`src/rtl/matmul_pkg.sv`:
```
// Shared types for the matmul APB requester: bus widths, the command and
// response bundles carried through its FIFOs, and the requester FSM states.
package matmul_pkg;

  localparam int BUS_WIDTH  = 32;
  localparam int ADDR_WIDTH = 16;
  localparam int MAX_DIM    = 4;

  typedef struct packed {
    logic                  write;
    logic [ADDR_WIDTH-1:0] addr;
    logic [BUS_WIDTH-1:0]  wdata;
    logic [MAX_DIM-1:0]    strb;
  } apb_cmd_t;

  typedef struct packed {
    logic                 write;
    logic [BUS_WIDTH-1:0] rdata;
    logic                 err;
    logic                 timeout;
  } apb_rsp_t;

  typedef enum logic [1:0] {
    IDLE   = 2'd0,
    SETUP  = 2'd1,
    ACCESS = 2'd2
  } apb_mst_state_e;

endpackage

```
`src/rtl/matmul_sync_fifo.sv`:
```
// First-word-fall-through synchronous FIFO, async active-high reset.
// Ports: clk, rst, push/wdata, pop/rdata, full, empty, count.
module matmul_sync_fifo #(
  parameter int WIDTH = 8,
  parameter int DEPTH = 4
) (
  input  logic                       clk,
  input  logic                       rst,
  input  logic                       push,
  input  logic [WIDTH-1:0]           wdata,
  input  logic                       pop,
  output logic [WIDTH-1:0]           rdata,
  output logic                       full,
  output logic                       empty,
  output logic [$clog2(DEPTH):0]     count
);

  localparam int AW = $clog2(DEPTH);

  logic [WIDTH-1:0] mem [DEPTH];
  logic [AW-1:0]    wptr;
  logic [AW-1:0]    rptr;
  logic             do_push;
  logic             do_pop;

  assign full    = (count == (AW+1)'(DEPTH));
  assign empty   = (count == '0);
  assign rdata   = mem[rptr];
  assign do_pop  = pop && !empty;
  // A full FIFO still takes a push when the head leaves in the same cycle.
  assign do_push = push && (!full || do_pop);

  always_ff @(posedge clk or posedge rst) begin
    if (rst) begin
      wptr  <= '0;
      rptr  <= '0;
      count <= '0;
      for (int i = 0; i < DEPTH; i++) mem[i] <= '0;
    end else begin
      if (do_push) begin
        mem[wptr] <= wdata;
        wptr      <= wptr + 1'b1;
      end
      if (do_pop) rptr <= rptr + 1'b1;
      case ({do_push, do_pop})
        2'b10:   count <= count + 1'b1;
        2'b01:   count <= count - 1'b1;
        default: ;
      endcase
    end
  end

endmodule

```
`src/rtl/matmul_apb_master.sv`:
```
// APB4 requester: queued register commands in, APB transfers out, one
// response (rdata/err/timeout) per transfer. Ports: cmd_* in, rsp_* out,
// p* APB bus, idle_o.
module matmul_apb_master
  import matmul_pkg::*;
#(
  parameter int CMD_DEPTH      = 4,
  parameter int RSP_DEPTH      = 4,
  parameter int TIMEOUT_CYCLES = 64
) (
  input  logic                  clk_i,
  input  logic                  rst_i,
  input  logic                  cmd_valid_i,
  output logic                  cmd_ready_o,
  input  logic                  cmd_write_i,
  input  logic [ADDR_WIDTH-1:0] cmd_addr_i,
  input  logic [BUS_WIDTH-1:0]  cmd_wdata_i,
  input  logic [MAX_DIM-1:0]    cmd_strb_i,
  output logic                  rsp_valid_o,
  input  logic                  rsp_ready_i,
  output logic                  rsp_write_o,
  output logic [BUS_WIDTH-1:0]  rsp_rdata_o,
  output logic                  rsp_err_o,
  output logic                  rsp_timeout_o,
  output logic                  psel_o,
  output logic                  penable_o,
  output logic                  pwrite_o,
  output logic [ADDR_WIDTH-1:0] paddr_o,
  output logic [BUS_WIDTH-1:0]  pwdata_o,
  output logic [MAX_DIM-1:0]    pstrb_o,
  input  logic [BUS_WIDTH-1:0]  prdata_i,
  input  logic                  pready_i,
  input  logic                  pslverr_i,
  output logic                  idle_o
);

  localparam int CW = $clog2(CMD_DEPTH) + 1;
  localparam int RW = $clog2(RSP_DEPTH) + 1;
  localparam int TW = (TIMEOUT_CYCLES > 1) ? $clog2(TIMEOUT_CYCLES) : 1;
  localparam logic [TW-1:0] T_LAST =
    TW'((TIMEOUT_CYCLES > 0) ? TIMEOUT_CYCLES - 1 : 0);
  localparam logic [RW-1:0] RSP_LAST = RW'(RSP_DEPTH - 1);

  apb_cmd_t       cmd_in;
  apb_cmd_t       cmd_head;
  apb_rsp_t       rsp_in;
  apb_rsp_t       rsp_head;
  apb_mst_state_e state;
  logic [TW-1:0]  tcnt;
  logic [CW-1:0]  cmd_count;
  logic [RW-1:0]  rsp_count;
  logic           cmd_full;
  logic           cmd_empty;
  logic           cmd_pop;
  logic           rsp_full;
  logic           rsp_empty;
  logic           rsp_push;
  logic           rsp_pop;
  logic           done;
  logic           expired;
  logic           issue_idle;
  logic           issue_b2b;

  assign cmd_in = '{write: cmd_write_i, addr: cmd_addr_i,
                    wdata: cmd_wdata_i, strb: cmd_strb_i};

  matmul_sync_fifo #(.WIDTH($bits(apb_cmd_t)), .DEPTH(CMD_DEPTH)) u_cmd (
    .clk   (clk_i),
    .rst   (rst_i),
    .push  (cmd_valid_i && !cmd_full),
    .wdata (cmd_in),
    .pop   (cmd_pop),
    .rdata (cmd_head),
    .full  (cmd_full),
    .empty (cmd_empty),
    .count (cmd_count)
  );

  matmul_sync_fifo #(.WIDTH($bits(apb_rsp_t)), .DEPTH(RSP_DEPTH)) u_rsp (
    .clk   (clk_i),
    .rst   (rst_i),
    .push  (rsp_push),
    .wdata (rsp_in),
    .pop   (rsp_pop),
    .rdata (rsp_head),
    .full  (rsp_full),
    .empty (rsp_empty),
    .count (rsp_count)
  );

  assign cmd_ready_o   = !cmd_full;
  assign rsp_valid_o   = !rsp_empty;
  assign rsp_write_o   = rsp_head.write;
  assign rsp_rdata_o   = rsp_head.rdata;
  assign rsp_err_o     = rsp_head.err;
  assign rsp_timeout_o = rsp_head.timeout;
  assign idle_o = (cmd_count == '0) && rsp_empty && (state == IDLE);

  assign done    = (state == ACCESS) && pready_i;
  assign expired = (TIMEOUT_CYCLES != 0) && (state == ACCESS)
                   && !pready_i && (tcnt == T_LAST);
  assign rsp_pop = rsp_ready_i && !rsp_empty;

  // Back-to-back issue happens while the current response is being pushed,
  // so that response's slot must be counted too.
  assign issue_idle = !cmd_empty && !rsp_full;
  assign issue_b2b  = !cmd_empty && ((rsp_count < RSP_LAST) || rsp_pop);
  assign cmd_pop    = ((state == IDLE) && issue_idle) || (done && issue_b2b);
  assign rsp_push   = done || expired;

  always_comb begin
    rsp_in       = '0;
    rsp_in.write = pwrite_o;
    if (done) begin
      if (!pwrite_o) rsp_in.rdata = prdata_i;
      rsp_in.err = pslverr_i;
    end else begin
      rsp_in.err     = 1'b1;
      rsp_in.timeout = 1'b1;
    end
  end

  always_ff @(posedge clk_i or posedge rst_i) begin
    if (rst_i) begin
      pwrite_o <= 1'b0;
      paddr_o  <= '0;
      pwdata_o <= '0;
      pstrb_o  <= '0;
    end else if (cmd_pop) begin
      pwrite_o <= cmd_head.write;
      paddr_o  <= cmd_head.addr;
      pwdata_o <= cmd_head.write ? cmd_head.wdata : '0;
      pstrb_o  <= cmd_head.write ? cmd_head.strb : '0;
    end
  end

  always_ff @(posedge clk_i or posedge rst_i) begin
    if (rst_i) begin
      state     <= IDLE;
      tcnt      <= '0;
      psel_o    <= 1'b0;
      penable_o <= 1'b0;
    end else begin
      case (state)
        IDLE: begin
          if (issue_idle) begin
            state  <= SETUP;
            psel_o <= 1'b1;
          end
        end
        SETUP: begin
          state     <= ACCESS;
          penable_o <= 1'b1;
          tcnt      <= '0;
        end
        ACCESS: begin
          if (done) begin
            penable_o <= 1'b0;
            if (issue_b2b) begin
              state <= SETUP;
            end else begin
              state  <= IDLE;
              psel_o <= 1'b0;
            end
          end else if (expired) begin
            state     <= IDLE;
            psel_o    <= 1'b0;
            penable_o <= 1'b0;
          end else if (TIMEOUT_CYCLES != 0) begin
            tcnt <= tcnt + 1'b1;
          end
        end
        default: state <= IDLE;
      endcase
    end
  end

endmodule

```
`config.mk`:
```
export PLATFORM = ihp-sg13g2
export DESIGN_NAME = matmul_apb_master
export DESIGN_NICKNAME = d
export VERILOG_FILES = /design/src/rtl/matmul_pkg.sv /design/src/rtl/matmul_sync_fifo.sv /design/src/rtl/matmul_apb_master.sv
export SDC_FILE = /design/constraint.sdc
export NUM_CORES = 1
export LEC_CHECK = 0
export BUFFER_PORTS_ARGS = -buffer_cell sg13g2_buf_4
export CAP_MARGIN = 25
export CORE_MARGIN = 20
export CORE_UTILIZATION = 45
export CTS_BUF_LIST = sg13g2_buf_4
export DETAILED_ROUTE_END_ITERATION = 12
export PLACE_DENSITY = 0.7
export SLEW_MARGIN = 15
export SYNTH_ARGS = -nofsm -noshare
export SYNTH_HDL_FRONTEND = slang
export SYNTH_SLANG_ARGS = --single-unit
export TNS_END_PERCENT = 20
```
`constraint.sdc`:
```
create_clock -name clk_i -period 10.7 [get_ports clk_i]
set_clock_uncertainty 0.1 [all_clocks]
set_input_delay 2.14 -clock clk_i [delete_from_list [all_inputs] [get_ports clk_i]]
set_output_delay 2.14 -clock clk_i [all_outputs]
set_load 0.01 [all_outputs]
```
==> qor.csv, run 1 <==
metric;value;unit
fin_util;0.5170;
crit_start;u_rsp.rptr[0];
cts_resized;0;
layout-drive-gt1-share;0.1756;
layout.area.seq;21020;um2
worst-endpoint-required;8460;ps
hold_class;register to register;
netlist_instances;1262;
r2r_start;u_cmd.count[0];
gp_congestion;0.5264;
dr.pass1.iters;4;
multi_input_area;12410;um2
grt_pass1_wl;92580;um
synth_commonest_cells;dfrbpq_1 (429), mux2_1 (370), mux4_1 (88), nand2_1 (88), o21ai_1 (48);
ios;184;
wl_metal3;28980;um
wl_metal2;30820;um
yosysMostFrequentCell;dfrbpq_1;
maxCapViolations;0;
start_util;0.4605;
cts_buffer_depth;3;
reg2reg_slack;8220;ps
hold_path.startpoint;pwdata_o[0];
setup_viol;0;
cts_hold_buf;0;
fin_ws;6267;ps
clkTransAtPathRegs;50;ps
grt_overflow;0;
cp-start-kind;register;
synth_warnings;1;
tightestPinTransition;664.4;ps
synth_area_leaders;dfrbpq_1 (60%), mux2_1 (19%), mux4_1 (9.6%);
core;75640;um2
power_density;145.6;nW/um2
hold_viol;0;
power;5.694;mW
insertion_delay;460;ps
grt_pass1_vias;12630;
p_seq_frac;0.583;
worstSetupPathType;register to primary output;
cts_buffers;93;
cp-end-kind;primary output;
seq_area_frac_synth;0.6034;
nFillCells;3869;
dieArea;101300;um2
cts_tree;done;
num_vias;11210;
synth_seq_cells;429;
pre_cts_ws;6290;ps
cts_setup_buffers;0;
path_max_fanout;8;
p_int;4.433;mW
clock_sinks;429;
tapCellCount;0;
antenna_found_initial;0;
viasPerCell;6.742;
synth_top_cell_by_area;dfrbpq_1;
final_nets;1708;
ys.flop_type;dfrbpq_1;
diodes;0;
syn_area;34830;um2
ir_drop;3435;uV
dr.max_layer_used;Metal4;
clkPwrFrac;0.130;
wl;60040;um
fmax;225.6;MHz
die_x;318.2;um
arrival;2190;ps
drt-initial-drc-count;403;
io_buffers;183;
power.share.switching;0.2210;
leakage;2570;nW
netSwitchingPower;1.258;mW
p_comb_frac;0.287;
syn_area_per_cell;27.60;um2
drv_slew;0;
finalSetupTns;0;ps
ctsRootBufferMaster;buf_4;
grt_max_degree;17;
syn_nets;1353;
violations;max-fanout violations;
synth_top_cell_area_share;0.6034;
cts-htree-levels;4;
fin_crit_sh;0.4143;
routedWlPerCell;36.10;um
die_h;318.2;um
hpwl;44890;um
rsz0062_at_grt;false;
area_growth;12.28;%
ant_nets;0;
rows;72;
fin_crit;4433;ps
slew_headroom;0.7350;
drc_errors;0;
wl_metal4;240;um
outcome;complete, but fails checks;
fanout_violations;1;
track_usage;0.07640;
yosys.cell_types.count;30;
-- area by class of cell --
class	count	share of cell area
timing repair buffer	359	0.1006
clock buffer	97	0.03600
inverter	13	0.001809
clock inverter	44	0.006820
sequential	429	0.5374
multi-input combinational	721	0.3174
-- logic make-up after synthesis --
family / after synthesis / synth area share
flops: 429 / 0.6034
xor+xnor: 10 / 0.004168
buf+inv: 112 / 0.04027
mux: 458 / 0.2890
compound gates: 79 / 0.02203
simple gates: 174 / 0.04110
-- state kept, by name (all words and copies together), names as in the netlist, 3 cells and up --
signal / cells
u_rsp.mem: 140
u_cmd.mem: 212
pstrb_o: 4
pwdata_o: 32
tcnt: 6
paddr_o: 16
u_rsp.count: 3
u_cmd.count: 3
-- layout by cell type, fill, tap and decap left out, drive strengths merged, types with 3 or more instances in the layout --
cell type,netlist,final
o21ai,48,48
nand4,3,3
a21o,9,9
or2,4,4
inv,13,57
a22oi,4,4
mux2,370,370
a21oi,16,16
nand2,88,88
dfrbpq,429,429
nor3,10,10
buf,99,456
nand3,7,7
nor2,14,14
nand3b,4,4
xnor2,8,8
mux4,88,88
and2,38,38
-- final timing paths --
path	endpoint	depth (start not counted)
setup / recovery	rsp_rdata_o[4]	5
hold / removal	pwdata_o[0]	2
setup reg to reg	u_cmd.mem[75]	10
hold reg to reg	pwdata_o[0]	2
max in group asynchronous	u_cmd.mem[12]	9
min in group asynchronous	penable_o	2
-- layer usage --
layer   track usage  vias to the layer above
Metal2       0.1774                     5407
Metal5            0                        -
Metal1            -                     5753
Metal3       0.1324                       52
Metal4            0                        0
-- stage by stage --
step,hold WS [ps],cell area (um2),instances
floorplan,182.0,34830,1262
global placement,176.3,37430,1522
detailed placement,180.0,37430,1522
CTS,192.9,39110,1663
global route,210.8,39110,1663
finish,189.9,39110,1663
-- power groups by stage --
stage | Clock, mW | Sequential (mW) | Combinational [mW]
after floorplan | 0 | 3.31 | 1.28
after global placement | 0 | 3.34 | 1.63
after global routing | 0.811 | 3.37 | 1.76
final | 0.740 | 3.32 | 1.63
after CTS | 0.745 | 3.33 | 1.66
after detailed placement | 0 | 3.35 | 1.65
-- critical path: stages (launching register included) --
cell and delay, ps:
dfrbpq_1 320, buf_1 280, buf_1 290, buf_1 410, mux4_1 340, buf_4 90
(Power assumes the default switching activity.)
==> run 2, diff against run 1 <==
--- a/config.mk
+++ b/config.mk
@@ -5,13 +5,14 @@
 export SDC_FILE = /design/constraint.sdc
 export NUM_CORES = 1
 export LEC_CHECK = 0
+export ABC_AREA = 1
 export BUFFER_PORTS_ARGS = -buffer_cell sg13g2_buf_4
 export CAP_MARGIN = 25
 export CORE_MARGIN = 20
 export CORE_UTILIZATION = 45
 export CTS_BUF_LIST = sg13g2_buf_4
 export DETAILED_ROUTE_END_ITERATION = 12
-export PLACE_DENSITY = 0.7
+export PLACE_DENSITY = 0.72
 export SLEW_MARGIN = 15
 export SYNTH_ARGS = -nofsm -noshare
 export SYNTH_HDL_FRONTEND = slang
==> constraint.sdc (replaced) <==
create_clock -name clk_i -period 3.7 [get_ports clk_i]
set_clock_uncertainty 0.1 [all_clocks]
set_input_delay 0.74 -clock clk_i [delete_from_list [all_inputs] [get_ports clk_i]]
set_output_delay 0.74 -clock clk_i [all_outputs]
set_load 0.01 [all_outputs]
==> qor.csv, run 2 <==
metric;value;unit;change
outcome;complete, but fails checks;;
violations;max-fanout violations;;
layout_commonest_cell;dfrbpq_1;;
maxCapViolations;0;;unchanged
grt_pass1_wl;111800;um;+21%
slew_headroom;0.7769;;+0.04186
fin_crit;2762;ps;
start_util;0.4594;;-0.001088
cts_resized;0;;unchanged
num_vias;16290;;+45%
hold_class;register to register;;
drc_errors;0;;unchanged
p_int;12.15;mW;+170%
synth_area_leaders;dfrbpq_1 (56%), o21ai_1 (9.4%), nand2_1 (7.5%);;
fin_util;0.5111;;-0.005955
cp-end-kind;primary output;;
largest_reg_flops;212;;unchanged
core;81920;um2;+8.3%
cts_buffer_depth;3;;unchanged
final_cell_mix;dfrbpq_1 (429), o21ai_1 (389), nand2_1 (388);;
ctsRootBufferMaster;buf_4;;
syn_area_per_cell;16.63;um2;-40%
largest-register;u_cmd.mem;;
seq_area_frac_synth;0.5585;;-0.04493
syn_area;37630;um2;+8.0%
synth_top_cell_by_area;dfrbpq_1;;
finalSetupTns;0;ps;unchanged
power.share.switching;0.2882;;+0.06723
arrival;1920;ps;-270 ps
drv_slew;0;;unchanged
cp-start-kind;register;;
fin_crit_sh;0.7464;;
worst-endpoint-required;2860;ps;-5600 ps
clkPwrFrac;0.125;;-0.005
rows;75;;+4.2%
whs;189.0;ps;-0.8710 ps
hold_viol;0;;unchanged
cts-htree-levels;4;;unchanged
insertion_delay;450;ps;about the same
synth_top_cell_area_share;0.5585;;-0.04493
ios;184;;unchanged
layout-drive-gt1-share;0.2010;;+0.02537
largest_registers;u_cmd.mem (212), u_rsp.mem (140), pwdata_o (32);;
dr.max_layer_used;Metal4;;
hpwl;54890;um;+22%
grt_max_degree;17;;unchanged
clock_sinks;429;;unchanged
area_growth;11.25;%;
fmax;362.1;MHz;
dieArea;108400;um2;+7.0%
synth_warnings;1;;unchanged
drt-initial-drc-count;838;;+110%
netSwitchingPower;4.921;mW;+290%
grt_overflow;0;;unchanged
leakage;2758;nW;+7.3%
diodes;0;;unchanged
ir_drop;10010;uV;+190%
cts_tree;done;;
path_max_fanout;8;;unchanged
wl_metal2;37090;um;+20%
place_area;40240;um2;+7.5%
cts_setup_buffers;0;;unchanged
track_usage;0.08509;;+0.008698
cp_top_family;buffers and inverters;;
wl_metal4;1176;um;+390%
p_seq_frac;0.573;;-0.010
die_x;329.2;um;+3.5%
io_buffers;183;;unchanged
cts_hold_buf;0;;unchanged
setup_viol;0;;unchanged
synth_commonest_cells;dfrbpq_1 (429), o21ai_1 (389), nand2_1 (388), inv_1 (305), a21oi_1 (200);;
ys.flop_type;dfrbpq_1;;
yosys.cell_types.count;27;;-10%
clkTransAtPathRegs;50;ps;about the same
fanout_violations;1;;unchanged
yosysMostFrequentCell;dfrbpq_1;;
cp_slowest_stage_delay;240;ps;-170 ps
crit_slowest_cell;dfrbpq_1;;
power_density;407.9;nW/um2;+180%
rsz0062_at_grt;false;;
power;17.08;mW;+200%
synth_seq_cells;429;;unchanged
tightestPinTransition;559.4;ps;-105.0 ps
dr.pass1.iters;4;;unchanged
syn_nets;2354;;+74%
die_h;329.2;um;+3.5%
cts_buffers;92;;-1.1%
final_area;41870;um2;+7.1%
wl_metal3;32830;um;+13%
grt_pass1_vias;16890;;+34%
worstSetupPathType;register to primary output;;
netlist_instances;2263;;+79%
gp_congestion;0.5073;;-3.6%
p_comb_frac;0.303;;+0.016
routedWlPerCell;26.21;um;-27%
path_cells;inv_1, buf_1, buf_1, buf_1, nand2_1, a22oi_1, buf_4;;
viasPerCell;6.007;;-11%
ant_nets;0;;unchanged
nFillCells;4590;;+19%
cp_common_cell;buf_1;;
antenna_found_initial;0;;unchanged
tapCellCount;0;;unchanged
wl;71090;um;+18%
final_nets;2765;;+62%
cp_num_buf_inv;5;;+1
==> run 2: cell types whose count changed in the layout (fill, tap and decap cells not counted), moves of 88 or more <==
cell / previous run / this run
inv_1: 46 / 325
nor2_2: 0 / 125
mux2_1: 370 / 16
a21oi_2: 0 / 94
o21ai_1: 48 / 389
nand2_1: 88 / 388
a21oi_1: 16 / 200
buf_1: 176 / 283
mux4_1: 88 / 0
==> run 2: cells by family (layout without fill, tap and decap cells) <==
logic type	after synthesis	in the layout	share of synthesized area
simple gates	617	617	0.1360
flops	429	429	0.5585
mux	16	16	0.007714
buf+inv	469	918	0.1044
xor+xnor	10	10	0.003857
compound gates	722	722	0.1895
==> run 2: worst paths after layout <==
| check | start | end | slack (ps) | cells past startpoint |
|---|---|---|---|---|
| setup / recovery | u_rsp.rptr[0] | rsp_rdata_o[26] | 940 | 7 |
| hold / removal | u_rsp.mem[24] | u_rsp.mem[24] | 190 | 2 |
| setup reg to reg | state[0] | u_rsp.mem[27] | 1420 | 7 |
| hold reg to reg | u_rsp.mem[24] | u_rsp.mem[24] | 190 | 2 |
| max in group asynchronous | rst_i | u_cmd.mem[150] | 2030 | 6 |
| min in group asynchronous | rst_i | pwdata_o[16] | 420 | 2 |
==> run 2: power by group through the flow <==
stage               clock (mW)  combinational (mW)  sequential, mW
finish                    2.13                5.17            9.78
global route              2.35                5.80            9.92
CTS                       2.15                5.18            9.79
detailed placement           0                5.15            9.86
global placement             0                4.98            9.81
floorplan                    0                3.52            9.66
==> run 2: routing by layer <==
layer	up-vias	global-route usage
Metal3	220	0.1424
Metal1	8486	-
Metal2	7586	0.2038
Metal4	0	0
Metal5	-	0
==> run 2: cell type report <==
class | instances | area [um2] | area share
flip-flops and latches | 429 | 21020 | 0.5020
clock buffers | 97 | 1408 | 0.03363
repair buffers | 479 | 4855 | 0.1160
clock inverters | 35 | 219.5 | 0.005244
multi-input cells | 1365 | 12690 | 0.3030
inverters | 307 | 1680 | 0.04013
==> run 2: per-stage QoR <==
step | std cells | setup slack, ps
finish | 2712 | 938.2
detailed placement | 2580 | 838.7
global placement | 2580 | 987.9
global route | 2712 | 725.5
floorplan | 2263 | 803.4
CTS | 2712 | 899.1
==> run 2: tightest hold or removal path, delay by kind of cell, from the launching register on <==
family	cells	cell delay, ps
flops	1	180
compound gates	1	50
buf+inv	1	30
==> run 3, diff against run 2 <==
--- a/config.mk
+++ b/config.mk
@@ -12,7 +12,7 @@
 export CORE_UTILIZATION = 45
 export CTS_BUF_LIST = sg13g2_buf_4
 export DETAILED_ROUTE_END_ITERATION = 12
-export PLACE_DENSITY = 0.72
+export PLACE_DENSITY = 0.7
 export SLEW_MARGIN = 15
 export SYNTH_ARGS = -nofsm -noshare
 export SYNTH_HDL_FRONTEND = slang
==> constraint.sdc (replaced) <==
create_clock -name clk_i -period 2.85 [get_ports clk_i]
set_clock_uncertainty 0.1 [all_clocks]
set_input_delay 0.57 -clock clk_i [delete_from_list [all_inputs] [get_ports clk_i]]
set_output_delay 0.57 -clock clk_i [all_outputs]
set_load 0.01 [all_outputs]
==> qor.csv, run 3 (synthesized netlist as in run 2, its figures left out) <==
metric;value;unit;change
die_h;329.2;um;unchanged
dr.pass1.iters;4;;unchanged
final_cell_mix;dfrbpq_1 (429), o21ai_1 (389), nand2_1 (388);;
layout_commonest_cell;dfrbpq_1;;
holdPathStages;2;;unchanged
multi_input_area;12690;um2;unchanged
area_growth;11.52;%;
ff2ff_path_depth;9;;+2
grt_pass1_wl;111600;um;-0.20%
netSwitchingPower;6.415;mW;+30%
gp_congestion;0.5040;;-0.65%
p_int;15.82;mW;+30%
power.share.switching;0.2885;;about the same
hpwl;54840;um;about the same
grt_pass1_vias;16740;;-0.89%
path_cells;buf_1, buf_1, buf_1, a21oi_1, a22oi_1, buf_4;;
arrival;1730;ps;-190 ps
fmax;416.0;MHz;
leakage;2739;nW;-0.70%
slew_headroom;0.8359;;+0.05898
dieArea;108400;um2;unchanged
place_area;40290;um2;+0.13%
ios;184;;unchanged
track_usage;0.08515;;about the same
clock_sinks;429;;unchanged
grt_overflow;0;;unchanged
antenna_found_initial;0;;unchanged
start_util;0.4594;;unchanged
hold_class;register to register;;
largest_registers;u_cmd.mem (212), u_rsp.mem (140), pwdata_o (32);;
clkPwrFrac;0.126;;about the same
cts_tree;done;;
num_vias;16330;;+0.21%
cts_setup_buffers;0;;unchanged
violations;max-fanout violations;;
worstSetupPathType;register to primary output;;
hold_path.startpoint;u_rsp.mem[4];;
drt-initial-drc-count;611;;-27%
setup_viol;0;;unchanged
cp_slowest_stage_delay;250;ps;about the same
wl_metal4;1561;um;+33%
p_seq_frac;0.572;;about the same
insertion_delay;450;ps;about the same
min_to;u_rsp.mem[4];;
maxCapViolations;0;;unchanged
cts-htree-levels;4;;unchanged
outcome;complete, but fails checks;;
grt_max_degree;17;;unchanged
die_x;329.2;um;unchanged
cts_buffer_depth;3;;unchanged
ir_drop;21440;uV;+110%
p_comb_frac;0.302;;about the same
fin_crit;2404;ps;
finalNonFillerCells;2723;;+0.41%
cts_hold_buf;0;;unchanged
cp_top_family;buffers and inverters;;
layout-drive-gt1-share;0.2049;;+0.003962
cp-end-kind;primary output;;
tightestPinTransition;411.5;ps;-147.9 ps
routedWlPerCell;26.25;um;+0.13%
dp.cells;2584;;+0.16%
fin_crit_sh;0.8435;;
clkTransAtPathRegs;50;ps;about the same
r2r-end;u_cmd.mem[172];;
cp-start-kind;register;;
final_area;41970;um2;+0.25%
ant_nets;0;;unchanged
power_density;529.8;nW/um2;+30%
reg2reg_slack;930;ps;-490 ps
fanout_violations;1;;unchanged
cts_buffers;94;;+2.2%
fin_util;0.5123;;+0.001263
viasPerCell;5.996;;-0.19%
largest_reg_flops;212;;unchanged
hold_viol;0;;unchanged
rows;75;;unchanged
tapCellCount;0;;unchanged
layout.area.seq;21020;um2;unchanged
nFillCells;4657;;+1.5%
finalSetupTns;0;ps;unchanged
diodes;0;;unchanged
ctsRootBufferMaster;buf_4;;
cp_num_buf_inv;4;;-1
r2r_start;u_cmd.count[0];;
core;81920;um2;unchanged
drc_errors;0;;unchanged
final_nets;2771;;+0.22%
whs;189.9;ps;+0.9290 ps
worst-endpoint-required;2180;ps;-680 ps
wl;71480;um;+0.54%
cp_common_cell;buf_1;;
crit_slowest_cell;buf_1;;
largest-register;u_cmd.mem;;
rsz0062_at_grt;false;;
cts_resized;0;;unchanged
wl_metal3;32720;um;-0.32%
path_max_fanout;8;;unchanged
drv_slew;0;;unchanged
wl_metal2;37170;um;+0.20%
io_buffers;183;;unchanged
==> run 3: changes by cell type in the layout (fill, tap and decap cells not counted), sizes merged <==
cell | before | now
inv | 342 | 349
buf | 576 | 580
==> run 3: layout make-up <==
type                            instances  share of cell area
Inverter                              307             0.04003
Clock buffer                           97             0.03355
Timing Repair Buffer                  483              0.1169
Sequential cell                       429              0.5008
Clock inverter                         42            0.006442
Multi-Input combinational cell       1365              0.3023
==> run 3: worst max-delay path by stage <==
| stage | startpoint | endpoint | slack, ps | cells past startpoint |
|---|---|---|---|---|
| floorplan | rst_i | paddr_o[0] | 120 | 1 |
| global placement | pready_i | u_rsp.mem[27] | 610 | 9 |
| detailed placement | pready_i | u_rsp.mem[61] | 530 | 9 |
| CTS | u_rsp.rptr[1] | rsp_rdata_o[27] | 400 | 6 |
| global route | u_rsp.rptr[0] | rsp_rdata_o[27] | 250 | 6 |
| finish | u_rsp.rptr[1] | rsp_rdata_o[27] | 450 | 6 |
==> run 3: per-layer routing <==
layer | GRT usage | share of wire | vias up
Metal1 | - | - | 8528
Metal2 | 0.2048 | 0.52 | 7521
Metal3 | 0.1413 | 0.46 | 273
Metal4 | 0.0005901 | 0.022 | 5
Metal5 | 0 | 0.00041 | -
==> run 3: through the flow <==
stage | setup WS (ps) | total power [mW]
global placement | 606.9 | 19.28
global route | 246.1 | 23.53
CTS | 403.3 | 22.32
detailed placement | 527.1 | 19.54
finish | 446.1 | 22.24
floorplan | 123.4 | 17.11
==> run 3: power groups by stage <==
stage	Sequential [mW]	Clock, mW	Combinational, mW
CTS	12.7	2.83	6.77
global placement	12.7	0	6.54
global route	12.9	3.08	7.56
detailed placement	12.8	0	6.74
floorplan	12.5	0	4.57
finish	12.7	2.81	6.72
==> run 3: worst reg2reg max path, stage delays in order (launching register included) <==
cell and delay [ps]:
dfrbpq_1 220, nor2_2 90, nand2_1 110, nand2_1 160, inv_1 130, nand3_1 300
buf_1 210, buf_1 170, buf_1 180, o21ai_1 120
